[config.mk]
export PLATFORM = ihp-sg13g2
export DESIGN_NAME = mio_bus_pipe
export DESIGN_NICKNAME = d
export VERILOG_FILES = /design/src/rtl/mio_bus_pkg.sv /design/src/rtl/mio_addr_decode.sv /design/src/rtl/mio_bus_pipe.sv
export SDC_FILE = /design/constraint.sdc
export NUM_CORES = 1
export LEC_CHECK = 0
export ABC_AREA = 1
export BUFFER_PORTS_ARGS = -buffer_cell sg13g2_buf_4
export CAP_MARGIN = 10
export CORE_ASPECT_RATIO = 0.6
export CORE_MARGIN = 24
export CORE_UTILIZATION = 44
export CTS_BUF_LIST = sg13g2_buf_8
export DETAILED_ROUTE_END_ITERATION = 8
export HOLD_SLACK_MARGIN = 0.15
export PLACE_DENSITY = 0.75
export SYNTH_ARGS = -nofsm -noshare
export SYNTH_HDL_FRONTEND = slang
export SYNTH_SLANG_ARGS = --single-unit
[constraint.sdc]
create_clock -name clk -period 1.1 [get_ports clk]
set_input_delay 0.22 -clock clk [delete_from_list [all_inputs] [get_ports clk]]
set_output_delay 0.22 -clock clk [all_outputs]
set_load 0.02 [all_outputs]
[src/rtl/mio_bus_pkg.sv]
// Shared types and constants for the CPU-to-RAM/peripheral bus bridge.
package mio_bus_pkg;

    typedef enum logic [2:0] {
        IDLE,
        RAM,
        RAM_RD,
        PER,
        DONE
    } bus_state_t;

    localparam logic [3:0]  RAM_REGION = 4'h0;
    localparam logic [3:0]  PER_REGION = 4'hF;
    localparam logic [31:0] ERR_DATA   = 32'hDEAD_BEEF;

    function automatic int port_w(input int n);
        return (n > 1) ? $clog2(n) : 1;
    endfunction

endpackage

[src/rtl/mio_addr_decode.sv]
// Combinational address decode: RAM window, peripheral port window, or unmapped.
module mio_addr_decode
    import mio_bus_pkg::*;
#(
    parameter int N_PORTS = 4,
    parameter int PW      = port_w(N_PORTS)
) (
    input  logic [31:0]   addr,
    output logic          is_ram,
    output logic          is_per,
    output logic [PW-1:0] port_idx,
    output logic          unmapped
);

    logic unused_addr_bits;
    assign unused_addr_bits = ^{addr[27:6], addr[1:0]};

    // The full 4-bit index field is range-checked so that aliases above N_PORTS fault.
    assign is_ram   = (addr[31:28] == RAM_REGION);
    assign is_per   = (addr[31:28] == PER_REGION) && (int'(addr[5:2]) < N_PORTS);
    assign port_idx = addr[PW+1:2];
    assign unmapped = !is_ram && !is_per;

endmodule

[src/rtl/mio_bus_pipe.sv]
// CPU bus bridge: single outstanding access to a sync-read RAM or an acked peripheral port.
//   state  | meaning
//   IDLE   | waiting for cpu_req; request fields latched on acceptance
//   RAM    | one-cycle RAM address/write strobe
//   RAM_RD | RAM read data returning; captured on exit for reads
//   PER    | peripheral selected, waiting for ack or timeout
//   DONE   | one-cycle cpu_ready pulse with cpu_err
module mio_bus_pipe
    import mio_bus_pkg::*;
#(
    parameter int N_PORTS   = 4,
    parameter int RAM_AW    = 10,
    parameter int TO_CYCLES = 15
) (
    input  logic                   clk,
    input  logic                   rst,
    input  logic                   cpu_req,
    input  logic                   mem_w,
    input  logic [31:0]            addr_bus,
    input  logic [31:0]            cpu_wdata,
    output logic [31:0]            cpu_rdata,
    output logic                   cpu_ready,
    output logic                   cpu_err,
    output logic [RAM_AW-1:0]      ram_addr,
    output logic [31:0]            ram_wdata,
    output logic                   ram_we,
    input  logic [31:0]            ram_rdata,
    output logic [N_PORTS-1:0]     per_sel,
    output logic                   per_we,
    output logic [31:0]            per_wdata,
    input  logic [32*N_PORTS-1:0]  per_rdata,
    input  logic [N_PORTS-1:0]     per_ack
);

    localparam int PW = port_w(N_PORTS);

    bus_state_t    state;
    logic [31:0]   addr_q;
    logic [31:0]   wdata_q;
    logic          we_q;
    logic [PW-1:0] port_q;
    logic [7:0]    to_cnt;

    logic          dec_ram;
    logic          dec_per;
    logic          dec_unmapped;
    logic [PW-1:0] dec_port;
    logic [31:0]   per_slice;
    logic          ack_hit;

    // Decoding the live bus in IDLE sees exactly the value latched at that edge.
    mio_addr_decode #(.N_PORTS(N_PORTS)) u_decode (
        .addr     (addr_bus),
        .is_ram   (dec_ram),
        .is_per   (dec_per),
        .port_idx (dec_port),
        .unmapped (dec_unmapped)
    );

    assign ram_addr  = addr_q[RAM_AW+1:2];
    assign ram_wdata = wdata_q;
    assign per_wdata = wdata_q;

    logic unused_addr_q;
    assign unused_addr_q = ^{addr_q[31:RAM_AW+2], addr_q[1:0]};

    always_comb begin
        per_slice = per_rdata[32*port_q +: 32];
        ack_hit   = per_ack[port_q];
    end

    always_ff @(posedge clk) begin
        if (rst) begin
            state     <= IDLE;
            addr_q    <= '0;
            wdata_q   <= '0;
            we_q      <= 1'b0;
            port_q    <= '0;
            to_cnt    <= '0;
            cpu_rdata <= '0;
            cpu_ready <= 1'b0;
            cpu_err   <= 1'b0;
            ram_we    <= 1'b0;
            per_we    <= 1'b0;
            per_sel   <= '0;
        end else begin
            cpu_ready <= 1'b0;
            cpu_err   <= 1'b0;
            ram_we    <= 1'b0;
            case (state)
                IDLE: begin
                    if (cpu_req) begin
                        addr_q  <= addr_bus;
                        wdata_q <= cpu_wdata;
                        we_q    <= mem_w;
                        port_q  <= dec_port;
                        if (dec_unmapped) begin
                            state     <= DONE;
                            cpu_ready <= 1'b1;
                            cpu_err   <= 1'b1;
                            if (!mem_w) cpu_rdata <= ERR_DATA;
                        end else if (dec_ram) begin
                            state  <= RAM;
                            ram_we <= mem_w;
                        end else begin
                            state   <= PER;
                            per_sel <= N_PORTS'(1) << dec_port;
                            per_we  <= mem_w;
                            to_cnt  <= '0;
                        end
                    end
                end
                RAM: state <= RAM_RD;
                RAM_RD: begin
                    if (!we_q) cpu_rdata <= ram_rdata;
                    state     <= DONE;
                    cpu_ready <= 1'b1;
                end
                PER: begin
                    // Ack is checked first so it beats a coincident timeout.
                    if (ack_hit) begin
                        if (!we_q) cpu_rdata <= per_slice;
                        state     <= DONE;
                        cpu_ready <= 1'b1;
                        per_sel   <= '0;
                        per_we    <= 1'b0;
                    end else if (to_cnt == 8'(TO_CYCLES - 1)) begin
                        cpu_rdata <= ERR_DATA;
                        state     <= DONE;
                        cpu_ready <= 1'b1;
                        cpu_err   <= 1'b1;
                        per_sel   <= '0;
                        per_we    <= 1'b0;
                    end else begin
                        to_cnt <= to_cnt + 8'd1;
                    end
                end
                DONE: state <= IDLE;
                default: state <= IDLE;
            endcase
        end
    end

endmodule

# Word level (Yosys, flattened, before mapping)
# Index checks and enable logic that the tools add are counted.
[word_totals]
reg_bits = 98
[classes]
addsub = 1
order_cmp = 2
n_mux = 41
shifts = 2
eq_ne = 15
n_bitwise = 3
reduce_logical = 14
[op_table]
columns = ["operator", "count"]
rows = [
  ["2-to-1 mux 32 bit", 7],
  ["indexed part select 128 x 8 -> 32 bit", 1],
  ["one-hot mux 32 bit (3 select lines)", 1],
  ["2-to-1 mux 8 bit", 5],
  ["2-to-1 mux 4 bit", 5],
  ["!= test 2 bit, second input constant", 8],
  ["one-hot mux 8 bit (2 select lines)", 1],
  ["2-to-1 mux 3 bit", 4],
  ["one-hot mux 3 bit (4 select lines)", 1],
  ["2-to-1 mux 1 bit", 11],
  ["adder 8 x 1 -> 8 bit, second input constant", 1],
  ["equality test 8 x 4 -> 1 bit, second input constant", 1],
  ["one-hot mux 4 bit (2 select lines)", 1],
  ["AND reduction 7 bit", 1],
  ["equality test 3 x 2 -> 1 bit, second input constant", 2],
  ["!= test 3 bit, second input constant", 2],
  ["AND reduction 6 bit", 1],
  ["AND reduction 5 bit", 1],
  ["OR reduction 5 bit", 1],
  ["equality test 4 bit, second input constant", 1],
  ["logical NOT 4 bit", 1],
  ["less-than comparator 4 x 3 -> 1 bit, second input constant", 1],
  ["one-hot mux 1 bit (2 select lines)", 2],
  ["AND reduction 2 bit", 2],
  ["12 further kinds", 16],
]

# Longest topological paths before layout
# Gate-level depths: netlist of the first run.
[logic_depth]
word_depth = 7
depth_mapped = 12
ltp_nobuf = 10

# Modules after synthesis
# Synthesis of the first run repeated with hierarchy kept, for this count alone.
[hier_totals]
cells_unflattened = 944
area_unflattened_um2 = 11408.8
[modules_own_cells]
columns = ["mod", "area_per_inst_um2", "cells_per_inst", "instances"]
rows = [
  ["mio_bus_pipe", 11294.5, 931, 1],
  ["mio_addr_decode", 114.3, 13, 1],
]

# Worst setup path after synthesis of the first run
# No wires, ideal clock.
[synth_timing]
path_kind = "flip-flop to flip-flop"
startpoint = "register, netlist name addr_q[2]"
endpoint = "register cpu_rdata[19]"
t_arrival_ns = 1.082
setup_ns = 0.121
path_slack_ns = -0.103
t_required_ns = 0.979
path_buffers = 4
stages_incl_launch_ff = 13
synth_period_minus_slack_ns = 1.203
path_cell_list = "dfrbpq_1 -> buf_4 -> nand2_1 -> nand3_1 -> nand2_2 -> nand2_1 -> nor2_1 -> a21oi_1 -> buf_4 -> buf_8 -> buf_8 -> a21oi_1 -> nor2_1"
[synth_rtl]
columns = ["item", "line", "source"]
rows = [
  ["to (signal assigned)", "mio_bus_pipe.sv:115", "if (!we_q) cpu_rdata <= ram_rdata;"],
  ["to (signal assigned)", "mio_bus_pipe.sv:122", "if (!we_q) cpu_rdata <= per_slice;"],
  ["to (decl)", "mio_bus_pipe.sv:21", "output logic [31:0] cpu_rdata,"],
]

# Worst setup path after layout of the first run
[layout_timing]
startpoint = "register to_cnt[4]"
endpoint = "register cpu_rdata[21]"
[layout_via]
elab_chain_len = 3
[layout_lines]
columns = ["item", "line", "source"]
rows = [
  ["from (decl)", "mio_bus_pipe.sv:42", "logic [7:0] to_cnt;"],
  ["from (signal assigned)", "mio_bus_pipe.sv:135", "to_cnt <= to_cnt + 8'd1;"],
  ["equality test 8 x 4 -> 1 bit", "mio_bus_pipe.sv:127", "end else if (to_cnt == 8'(TO_CYCLES - 1)) begin"],
  ["!= test 3 bit (no source line)", "--", ""],
  ["AND reduction 7 bit (no source line)", "--", ""],
]
# No other way between the ends.
# A chain may end at the register's enable or synchronous reset.

==> flow_metrics.tcl, run 1 <==
set metrics [dict create \
    cpPeakStageDelay_ns 0.19 \
    violations "fanout limit, setup timing" \
    die_w_um 253 \
    cts_tree "built" \
    placed_cells 1358 \
    cp-start-kind "register" \
    stdcell_area_um2 19200 \
    drtIter0Drc 494 \
    place_hpwl_um 32200 \
    hp-class "in2reg" \
    r2r_slack_ns -0.18 \
    clock_path_buffers 2 \
    portBuffers 327 \
    p_leak_nw 487 \
    finalCriticalPeriod_ns 1.28 \
    gp_congestion 0.596 \
    synth_area_um2 11100 \
    vias 7641 \
    hold_violations 0 \
    grt-ovfl-total 0 \
    synth_cells 875 \
    power.total_w 0.00989 \
    max_freq_ghz 0.783 \
    peakVddDrop_v 0.0107 \
    die_y_um 171 \
    grt_max_degree 17 \
    status "finished with violations" \
    fin_worst_skew_ns 0.00912 \
    drc 0 \
    crit_fanout 5 \
    drv_fanout 1 \
    cts-buffers-inserted 17 \
    finalCritPeriodShare 1.16 \
    drv_slew 0 \
    crit_path_end_kind "register" \
    post-route-util 0.800 \
    ant_nets 0 \
    comb_power_share 0.261 \
    rows 31 \
    worstMarginPinSlew_ns 0.219 \
    wl_per_cell_um 27.7 \
    power.share.sequential 0.522 \
    avgViaCountPerCell 5.24 \
    grt_util_all_layers 0.118 \
    clk_pin_slew_ns 0.04 \
    yosys_warnings 1 \
    fin_nets 1677 \
    grt_pass1_vias 7818 \
    cts_sinks 94 \
    slowest_stage "dfrbpq_1" \
    critPathKind "reg2reg" \
    cap_viol_max_count 0 \
    grt_pass1_wl_um 57800 \
    ys_seq_area_frac 0.414 \
    max_slew_margin 0.913 \
    syn-mean-instance-area_um2 12.7 \
    pre_cts_slack_ns -0.217 \
    drt_pre_antenna_iters 4 \
    ys_seq_elements 94 \
    start_util 0.464 \
    tap_cells 0 \
    area_delta_synth_final_pct 72.6 \
    switching_share 0.237 \
    antenna_found_initial 0 \
    placed_area_um2 17200 \
    arrival_ns 1.39 \
    cts-root-buf "buf_8" \
    antennaDiodeCount 0 \
    cp.required_ns 1.21 \
    drive_gt1_frac 0.340 \
    die_area_um2 43400 \
    h-tree-depth 4 \
    yosysUniqueCellTypes 27 \
    setup_ws_ns -0.177 \
    routed_wl_um 40300 \
    rsz0062_at_grt "true" \
    setup_viol 49 \
    coreArea_um2 24000 \
    p_int_w 0.00754 \
    pwr_density_cell_nw_per_um2 514 \
    fin_cells 1457 \
    insertion_delay_ns 0.24 \
    crit_path_cell_trace "nor2_2, nand4_1, buf_4, nand2_2, nor2_2, a21oi_2, buf_8, buf_8, nand3_1, nand2_1, nor2_1" \
    power.switching_w 0.00234 \
    power_frac_clock 0.217 \
    io_pins 346 \
]
## cell usage after synthesis
master | number | area share
a21oi_1 | 131 | 0.11
inv_4 | 2 | 0.0020
inv_2 | 1 | 0.00065
nand2_2 | 2 | 0.0020
inv_1 | 111 | 0.054
tiehi | 1 | 0.00065
nor2_1 | 61 | 0.040
buf_8 | 8 | 0.017
nand4_1 | 1 | 0.00098
nand2b_1 | 55 | 0.045
nand3_1 | 50 | 0.041
nor3_2 | 1 | 0.0015
nor2_2 | 5 | 0.0049
and2_1 | 1 | 0.00081
nor4_1 | 1 | 0.00098
buf_4 | 8 | 0.010
o21ai_1 | 91 | 0.074
nand2b_2 | 1 | 0.0013
nor2b_1 | 15 | 0.012
mux2_1 | 10 | 0.016
dfrbpq_1 | 94 | 0.41
buf_1 | 69 | 0.045
nand3b_1 | 1 | 0.0011
nor3_1 | 9 | 0.0073
a22oi_1 | 14 | 0.014
nand2_1 | 124 | 0.081
buf_2 | 8 | 0.0065
## state kept, by name, indices dropped and copies added (netlist names)
signal and flops:
addr_q 10, cpu_err 1, cpu_rdata 32, cpu_ready 1, per_sel 4, per_wdata 32, per_we 1, ram_we 1
state 3, to_cnt 8, we_q 1
## layer usage
metal   wire length (um)  up-vias  global-route usage
Metal5                 2        -                   0
Metal4              1460        2             0.00154
Metal3             15900      226               0.173
Metal2             22900     3500               0.317
Metal1                 -     3913                   -
## cell families (layout without fill, tap and decap cells)
group           Yosys count  in the layout  share of synthesized area
simple gates            327            327                      0.239
compound gates          236            236                      0.195
buf+inv                 207            696                      0.136
flops                    94             94                      0.414
mux                      10             10                     0.0163
other cells               1             94                   0.000652
## through the flow
| stage | setup TNS, ns | hold WS (ns) |
|---|---|---|
| after floorplan | -0.636 | 0.281 |
| after global placement | -9.68 | 0.275 |
| after detailed placement | -11.12 | 0.281 |
| after CTS | -4.80 | 0.152 |
| after global routing | -10.24 | 0.154 |
| final | -5.83 | 0.163 |
## layout by cell type (no fill, tap or decap)
cell,count
nor3_2,5
buf_2,37
inv_1,120
nand3b_1,1
dfrbpq_1,89
nand2_1,110
inv_4,4
buf_8,53
tiehi,94
and2_1,1
nand2_2,16
buf_16,4
buf_4,338
nor3_1,5
buf_1,98
o21ai_1,91
nand3_1,50
dlygate4sd3_1,38
nor2_1,51
dfrbpq_2,5
nor4_1,1
nand4_1,1
nor2b_2,3
nor2_2,15
nand2b_2,1
mux2_1,10
a21oi_2,10
nand2b_1,55
a21oi_1,121
a22oi_1,14
inv_2,4
nor2b_1,12
## power by group through the flow
| stage | Clock [W] | Combinational [W] | Sequential, W |
|---|---|---|---|
| floorplan | 0 | 0.000941 | 0.00530 |
| global placement | 0 | 0.00228 | 0.00519 |
| detailed placement | 0 | 0.00232 | 0.00520 |
| CTS | 0.00216 | 0.00248 | 0.00516 |
| global route | 0.00231 | 0.00278 | 0.00519 |
| finish | 0.00215 | 0.00258 | 0.00516 |
## path summary, 6_finish.rpt
path / cells past startpoint / start / endpoint
hold reg to reg: 2 / cpu_rdata[24] / cpu_rdata[24]
setup reg to reg: 11 / to_cnt[4] / cpu_rdata[21]
setup / recovery: 11 / to_cnt[4] / cpu_rdata[21]
hold / removal: 3 / cpu_wdata[12] / per_wdata[12]
## area by class of cell
cell class	instances	area, um2
multi-input cells	573	5190
tie cells	94	682
repair buffers	551	7600
clock inverters	14	76.2
flip-flops and latches	94	4610
inverters	114	650
fillers	1028	4800
clock buffers	17	401
## timing repair
item	in CTS	in global routing
resized for setup	76	48
hold buffers	38	0
pin swaps	30	19
setup buffers	23	10
endpoints found under the setup margin	86	86
hold endpoints to repair	42	0
## critical path: cells and delay by family, from the launching register on
kind            cells  cell delay, ns
compound gates      1            0.14
buf+inv             3            0.33
flops               1            0.19
simple gates        7            0.50
Power figures use the tool's default switching activity.
==> inputs of run 2 (changes only) <==
==> constraint.sdc (replaced) <==
create_clock -name clk -period 1.12 [get_ports clk]
set_input_delay 0.224 -clock clk [delete_from_list [all_inputs] [get_ports clk]]
set_output_delay 0.224 -clock clk [all_outputs]
set_load 0.02 [all_outputs]
==> run 2 against run 1 <==
  * Largest cell class unchanged
  * Combinational power down 2%
  * Final cell count decreased by 0.96%
  * Global-route usage rose by 0.16 points
  * The flow still finishes with violations (fanout limit, setup timing)
==> flow_metrics.tcl, run 2 (synthesis results as in run 1) <==
set metrics [dict create \
    drv_fanout 1 \
    routed_wl_um 40600 \
    max_slew_margin 0.918 \
    finalCritPeriodShare 1.17 \
    peakVddDrop_v 0.0131 \
    drv_slew 0 \
    cap_viol_max_count 0 \
    comb_power_share 0.262 \
    insertion_delay_ns 0.23 \
    avgViaCountPerCell 5.21 \
    portBuffers 327 \
    area_delta_synth_final_pct 74.4 \
    p_leak_nw 486 \
    io_pins 346 \
    arrival_ns 1.42 \
    crit_path_end_kind "register" \
    drc 0 \
    worstMarginPinSlew_ns 0.205 \
    drive_gt1_frac 0.383 \
    cts-root-buf "buf_8" \
    wl_per_cell_um 28.2 \
    power.share.sequential 0.523 \
    cts_tree "built" \
    tap_cells 0 \
    startpoint "addr_q[2]" \
    rsz0062_at_grt "true" \
    power.switching_w 0.00231 \
    die_w_um 253 \
    finalCriticalPeriod_ns 1.31 \
    r2r_start "addr_q[2]" \
    start_util 0.464 \
    grt_max_degree 17 \
    gp_congestion 0.567 \
    place_hpwl_um 32700 \
    reg2reg_depth 13 \
    critPathKind "reg2reg" \
    grt_pass1_vias 7651 \
    grt_util_all_layers 0.120 \
    clock_path_buffers 2 \
    setup_viol 48 \
    pwr_density_cell_nw_per_um2 500 \
    status "finished with violations" \
    cts_sinks 94 \
    cts-buffers-inserted 17 \
    p_int_w 0.00739 \
    antennaDiodeCount 0 \
    r2r_slack_ns -0.19 \
    final_common_cell "buf_4" \
    clk_pin_slew_ns 0.04 \
    placed_area_um2 17200 \
    cp-start-kind "register" \
    rows 31 \
    drtIter0Drc 427 \
    fillerInstances 988 \
    grt_pass1_wl_um 58200 \
    violations "fanout limit, setup timing" \
    hold_violations 0 \
    cp.required_ns 1.23 \
    h-tree-depth 4 \
    r2r_end "cpu_rdata[8]" \
    coreArea_um2 24000 \
    fin_worst_skew_ns 0.00454 \
    setup_ws_ns -0.188 \
    crit_path_end "cpu_rdata[8]" \
    switching_share 0.238 \
    hp-class "in2reg" \
    fin_nets 1662 \
    crit_fanout 7 \
    max_freq_ghz 0.764 \
    vias 7519 \
    drt_pre_antenna_iters 5 \
    die_area_um2 43400 \
    power_frac_clock 0.215 \
    final_cell_mix "339 x buf_4, 123 x inv_1, 110 x a21oi_1" \
    grt-ovfl-total 0 \
    stdcell_area_um2 19400 \
    antenna_found_initial 0 \
    holdWs_ns 0.167 \
    die_y_um 171 \
    ant_nets 0 \
]
run 2: cell types whose count changed in the layout (fill, tap and decap cells not counted), sizes merged:
cell | previous run | this run
buf | 530 | 519
dlygate4sd3 | 38 | 34
inv | 128 | 129
run 2: area by class of cell:
class                           instances  area [um2]  share of cell area
Multi-Input combinational cell        573        5410               0.278
Timing Repair Buffer                  536        7590               0.391
Clock buffer                           17         401              0.0207
Inverter                              114         642              0.0331
Sequential cell                        94        4620               0.238
Clock inverter                         15        81.6             0.00421
Tie cell                               94         682              0.0351
run 2: stage by stage:
| stage | worst slack, ns | total power, W | util | cells | setup TNS, ns |
|---|---|---|---|---|---|
| 2_1_floorplan | -0.00821 | 0.00613 | - | 968 | -0.0988 |
| 3_3_place_gp | -0.199 | 0.00731 | 0.715 | 1353 | -7.50 |
| 3_5_place_dp | -0.232 | 0.00736 | 0.715 | 1353 | -9.20 |
| 4_1_cts | -0.131 | 0.00959 | 0.783 | 1438 | -4.86 |
| 5_1_grt | -0.280 | 0.0101 | 0.808 | 1443 | -10.44 |
| 6_report | -0.188 | 0.00970 | 0.808 | 1443 | -6.29 |
run 2: worst max-delay path, cell delays in order, from the launching register on:
cell and delay, ns:
dfrbpq_2 0.24, inv_4 0.05, nand2_2 0.03, nand3_1 0.14, nand2_2 0.10, nand2_2 0.06, nor2_2 0.07, a21oi_2 0.06
buf_8 0.12, buf_16 0.08, buf_16 0.07, nand3_1 0.03, nand2_1 0.07, nor2_1 0.07
run 2: worst min path at each step:
stage | endpoint | start | cells after the start
2_1_floorplan | to_cnt[7] | to_cnt[7] | 2
3_3_place_gp | cpu_rdata[18] | cpu_rdata[18] | 2
3_5_place_dp | cpu_rdata[21] | cpu_rdata[21] | 2
4_1_cts | per_wdata[17] | cpu_wdata[17] | 3
5_1_grt | per_wdata[17] | cpu_wdata[17] | 3
6_report | per_wdata[17] | cpu_wdata[17] | 3
run 2: timing repair:
action,CTS,global route
resized for setup,73,121
setup buffers,19,13
pin swaps,23,32
setup endpoints to repair,68,83
hold buffers,34,0
endpoints found under the hold margin,37,0
run 2: power by group through the flow:
stage | registers (W) | clock network, W | logic [W]
final | 0.00507 | 0.00209 | 0.00254
after global routing | 0.00510 | 0.00225 | 0.00274
after CTS | 0.00507 | 0.00211 | 0.00241
after detailed placement | 0.00511 | 0 | 0.00225
after global placement | 0.00510 | 0 | 0.00221
after floorplan | 0.00520 | 0 | 0.000926
run 2: metal layers:
metal / global-route usage / wire length, um / up-vias
Metal5: 0 / 4 / -
Metal1: - / - / 3894
Metal3: 0.167 / 15200 / 228
Metal4: 0.00400 / 1700 / 2
Metal2: 0.329 / 23700 / 3395
==> inputs of run 3 (changes only) <==
--- a/config.mk
+++ b/config.mk
@@ -8,10 +8,10 @@
 export ABC_AREA = 1
 export BUFFER_PORTS_ARGS = -buffer_cell sg13g2_buf_4
 export CAP_MARGIN = 10
-export CORE_ASPECT_RATIO = 0.6
+export CORE_ASPECT_RATIO = 2
 export CORE_MARGIN = 24
 export CORE_UTILIZATION = 44
-export CTS_BUF_LIST = sg13g2_buf_8
+export CTS_BUF_LIST = sg13g2_buf_2 sg13g2_buf_4 sg13g2_buf_8
 export DETAILED_ROUTE_END_ITERATION = 8
 export HOLD_SLACK_MARGIN = 0.15
 export PLACE_DENSITY = 0.75
==> run 3 against run 2 <==
  * The run still ends with fanout limit, setup timing unresolved
  * Critical path depth fell by 1
  * Sequential power barely moved
  * Clock power increased by 8%
  * Worst hold slack got worse by 0.0022 ns
  * Final cell count rose by 0.83%
  * Clock skew is 0.010 ns higher
  * Sequential cell count is the same
  * Largest cell class unchanged
==> flow_metrics.tcl, run 3 (synthesis results as in run 1) <==
set metrics [dict create \
    cts_sinks 94 \
    hp-class "in2reg" \
    rsz0062_at_grt "true" \
    h-tree-depth 4 \
    cts-root-buf "buf_8" \
    crit_path_end "to_cnt[7]" \
    violations "fanout limit, setup timing" \
    setup_ws_ns -0.180 \
    wl_per_cell_um 26.9 \
    finalCritPeriodShare 1.16 \
    cap_viol_max_count 0 \
    clk_pin_slew_ns 0.03 \
    max_freq_ghz 0.769 \
    cts-buffers-inserted 17 \
    start_util 0.452 \
    die_w_um 160 \
    drtIter0Drc 472 \
    clock_path_buffers 2 \
    grt-busiest-layer "Metal2" \
    fin_nets 1674 \
    rows 58 \
    gp_congestion 0.663 \
    final_common_cell "buf_4" \
    crit_path_end_kind "register" \
    vias 7583 \
    placed_area_um2 17300 \
    startpoint "addr_q[2]" \
    place_hpwl_um 33200 \
    die_area_um2 43800 \
    cts_tree "built" \
    fin_worst_skew_ns 0.0146 \
    r2r_start "addr_q[2]" \
    pwr_density_cell_nw_per_um2 519 \
    drive_gt1_frac 0.343 \
    hold_violations 0 \
    drv_slew 0 \
    p_leak_nw 517 \
    reg2reg_depth 12 \
    crit_fanout 5 \
    drv_fanout 1 \
    tap_cells 0 \
    worstMarginPinSlew_ns 0.305 \
    setup_viol 51 \
    routed_wl_um 39100 \
    cp-start-kind "register" \
    final_cell_mix "345 x buf_4, 117 x a21oi_1, 114 x nand2_1" \
    critPathKind "reg2reg" \
    holdWs_ns 0.165 \
    peakVddDrop_v 0.00848 \
    portBuffers 327 \
    grt_max_degree 17 \
    placed_cells 1375 \
    antenna_found_initial 0 \
    fillerInstances 1168 \
    grt_pass1_wl_um 56300 \
    grt_use_metal4 0.00363 \
    cp.required_ns 1.24 \
    grtUsagemetal3 0.185 \
    coreArea_um2 24600 \
    finalCriticalPeriod_ns 1.30 \
    avgViaCountPerCell 5.21 \
    hp-start "cpu_wdata[19]" \
    drt_pre_antenna_iters 5 \
    arrival_ns 1.42 \
    r2r_slack_ns -0.18 \
    antennaDiodeCount 0 \
    grt-ovfl-total 0 \
    max_slew_margin 0.878 \
    r2r_end "to_cnt[7]" \
    grt_util_all_layers 0.119 \
    grt_pass1_vias 7364 \
    fin_cells 1455 \
    metal2_usage 0.300 \
    area_delta_synth_final_pct 70.8 \
    drc 0 \
    io_pins 346 \
    pre_cts_slack_ns -0.340 \
    ant_nets 0 \
    insertion_delay_ns 0.23 \
    status "finished with violations" \
    die_y_um 273 \
    stdcell_area_um2 19000 \
]
-- run 3: cell types whose count changed in the layout (fill, tap and decap cells not counted), moves of 5 or more --
cell | before | now
buf_4 | 339 | 345
nor2_2 | 22 | 17
buf_16 | 8 | 2
nand2_1 | 70 | 114
nand2_2 | 56 | 12
buf_2 | 37 | 52
buf_1 | 84 | 102
a21oi_1 | 110 | 117
nor2_1 | 44 | 49
a21oi_2 | 21 | 14
inv_1 | 123 | 111
buf_8 | 51 | 44
-- run 3: how the worst min path moves through the flow --
stage | end | slack (ns) | depth (start not counted)
after floorplan | to_cnt[7] | 0.28 | 2
after global placement | cpu_rdata[16] | 0.27 | 2
after detailed placement | cpu_rdata[21] | 0.28 | 2
after CTS | per_wdata[18] | 0.15 | 3
after global routing | per_wdata[24] | 0.15 | 3
final | per_wdata[19] | 0.16 | 3
-- run 3: critical path, cell delays in order, from the launching register on --
cell	delay, ns
dfrbpq_2	0.23
inv_4	0.05
nand2_2	0.03
nand3_1	0.13
nand2_2	0.10
nor2_2	0.08
buf_2	0.09
nor2_2	0.05
nand3_1	0.13
buf_4	0.13
buf_2	0.08
nor3_2	0.06
nor3_1	0.04
-- run 3: what timing repair did --
item | in CTS | in global routing
hold endpoints to repair | 29 | 6
gates resized for setup | 78 | 26
setup endpoints to repair | 91 | 91
hold buffers | 27 | 6
setup buffers | 10 | 6
pin swaps | 30 | 15
-- run 3: per-layer routing --
metal | wire length (um) | up-vias
Metal3 | 17700 | 213
Metal5 | 0 | -
Metal4 | 1340 | 0
Metal2 | 20100 | 3458
Metal1 | - | 3912
-- run 3: through the flow --
stage          power, W  setup TNS [ns]  utilization
2_1_floorplan   0.00613         -0.0988            -
3_3_place_gp    0.00739           -9.35        0.701
3_5_place_dp    0.00743          -13.35        0.702
4_1_cts         0.00982           -5.87        0.760
5_1_grt          0.0103          -13.74        0.772
6_report        0.00986           -6.38        0.772
-- run 3: power breakdown --
part | total, W | switching, W | internal [W]
Sequential | 0.00507 | 0.000156 | 0.00491
Clock | 0.00225 | 0.000916 | 0.00133
Combinational | 0.00254 | 0.00121 | 0.00134
-- run 3: layout make-up --
cell class	instances	area [um2]	area share
Sequential cell	94	4610	0.242
Inverter	114	640	0.0337
Clock inverter	2	10.9	0.000573
Tie cell	94	682	0.0359
Multi-Input combinational cell	573	5180	0.273
Timing Repair Buffer	548	7370	0.388
Clock buffer	30	519	0.0273
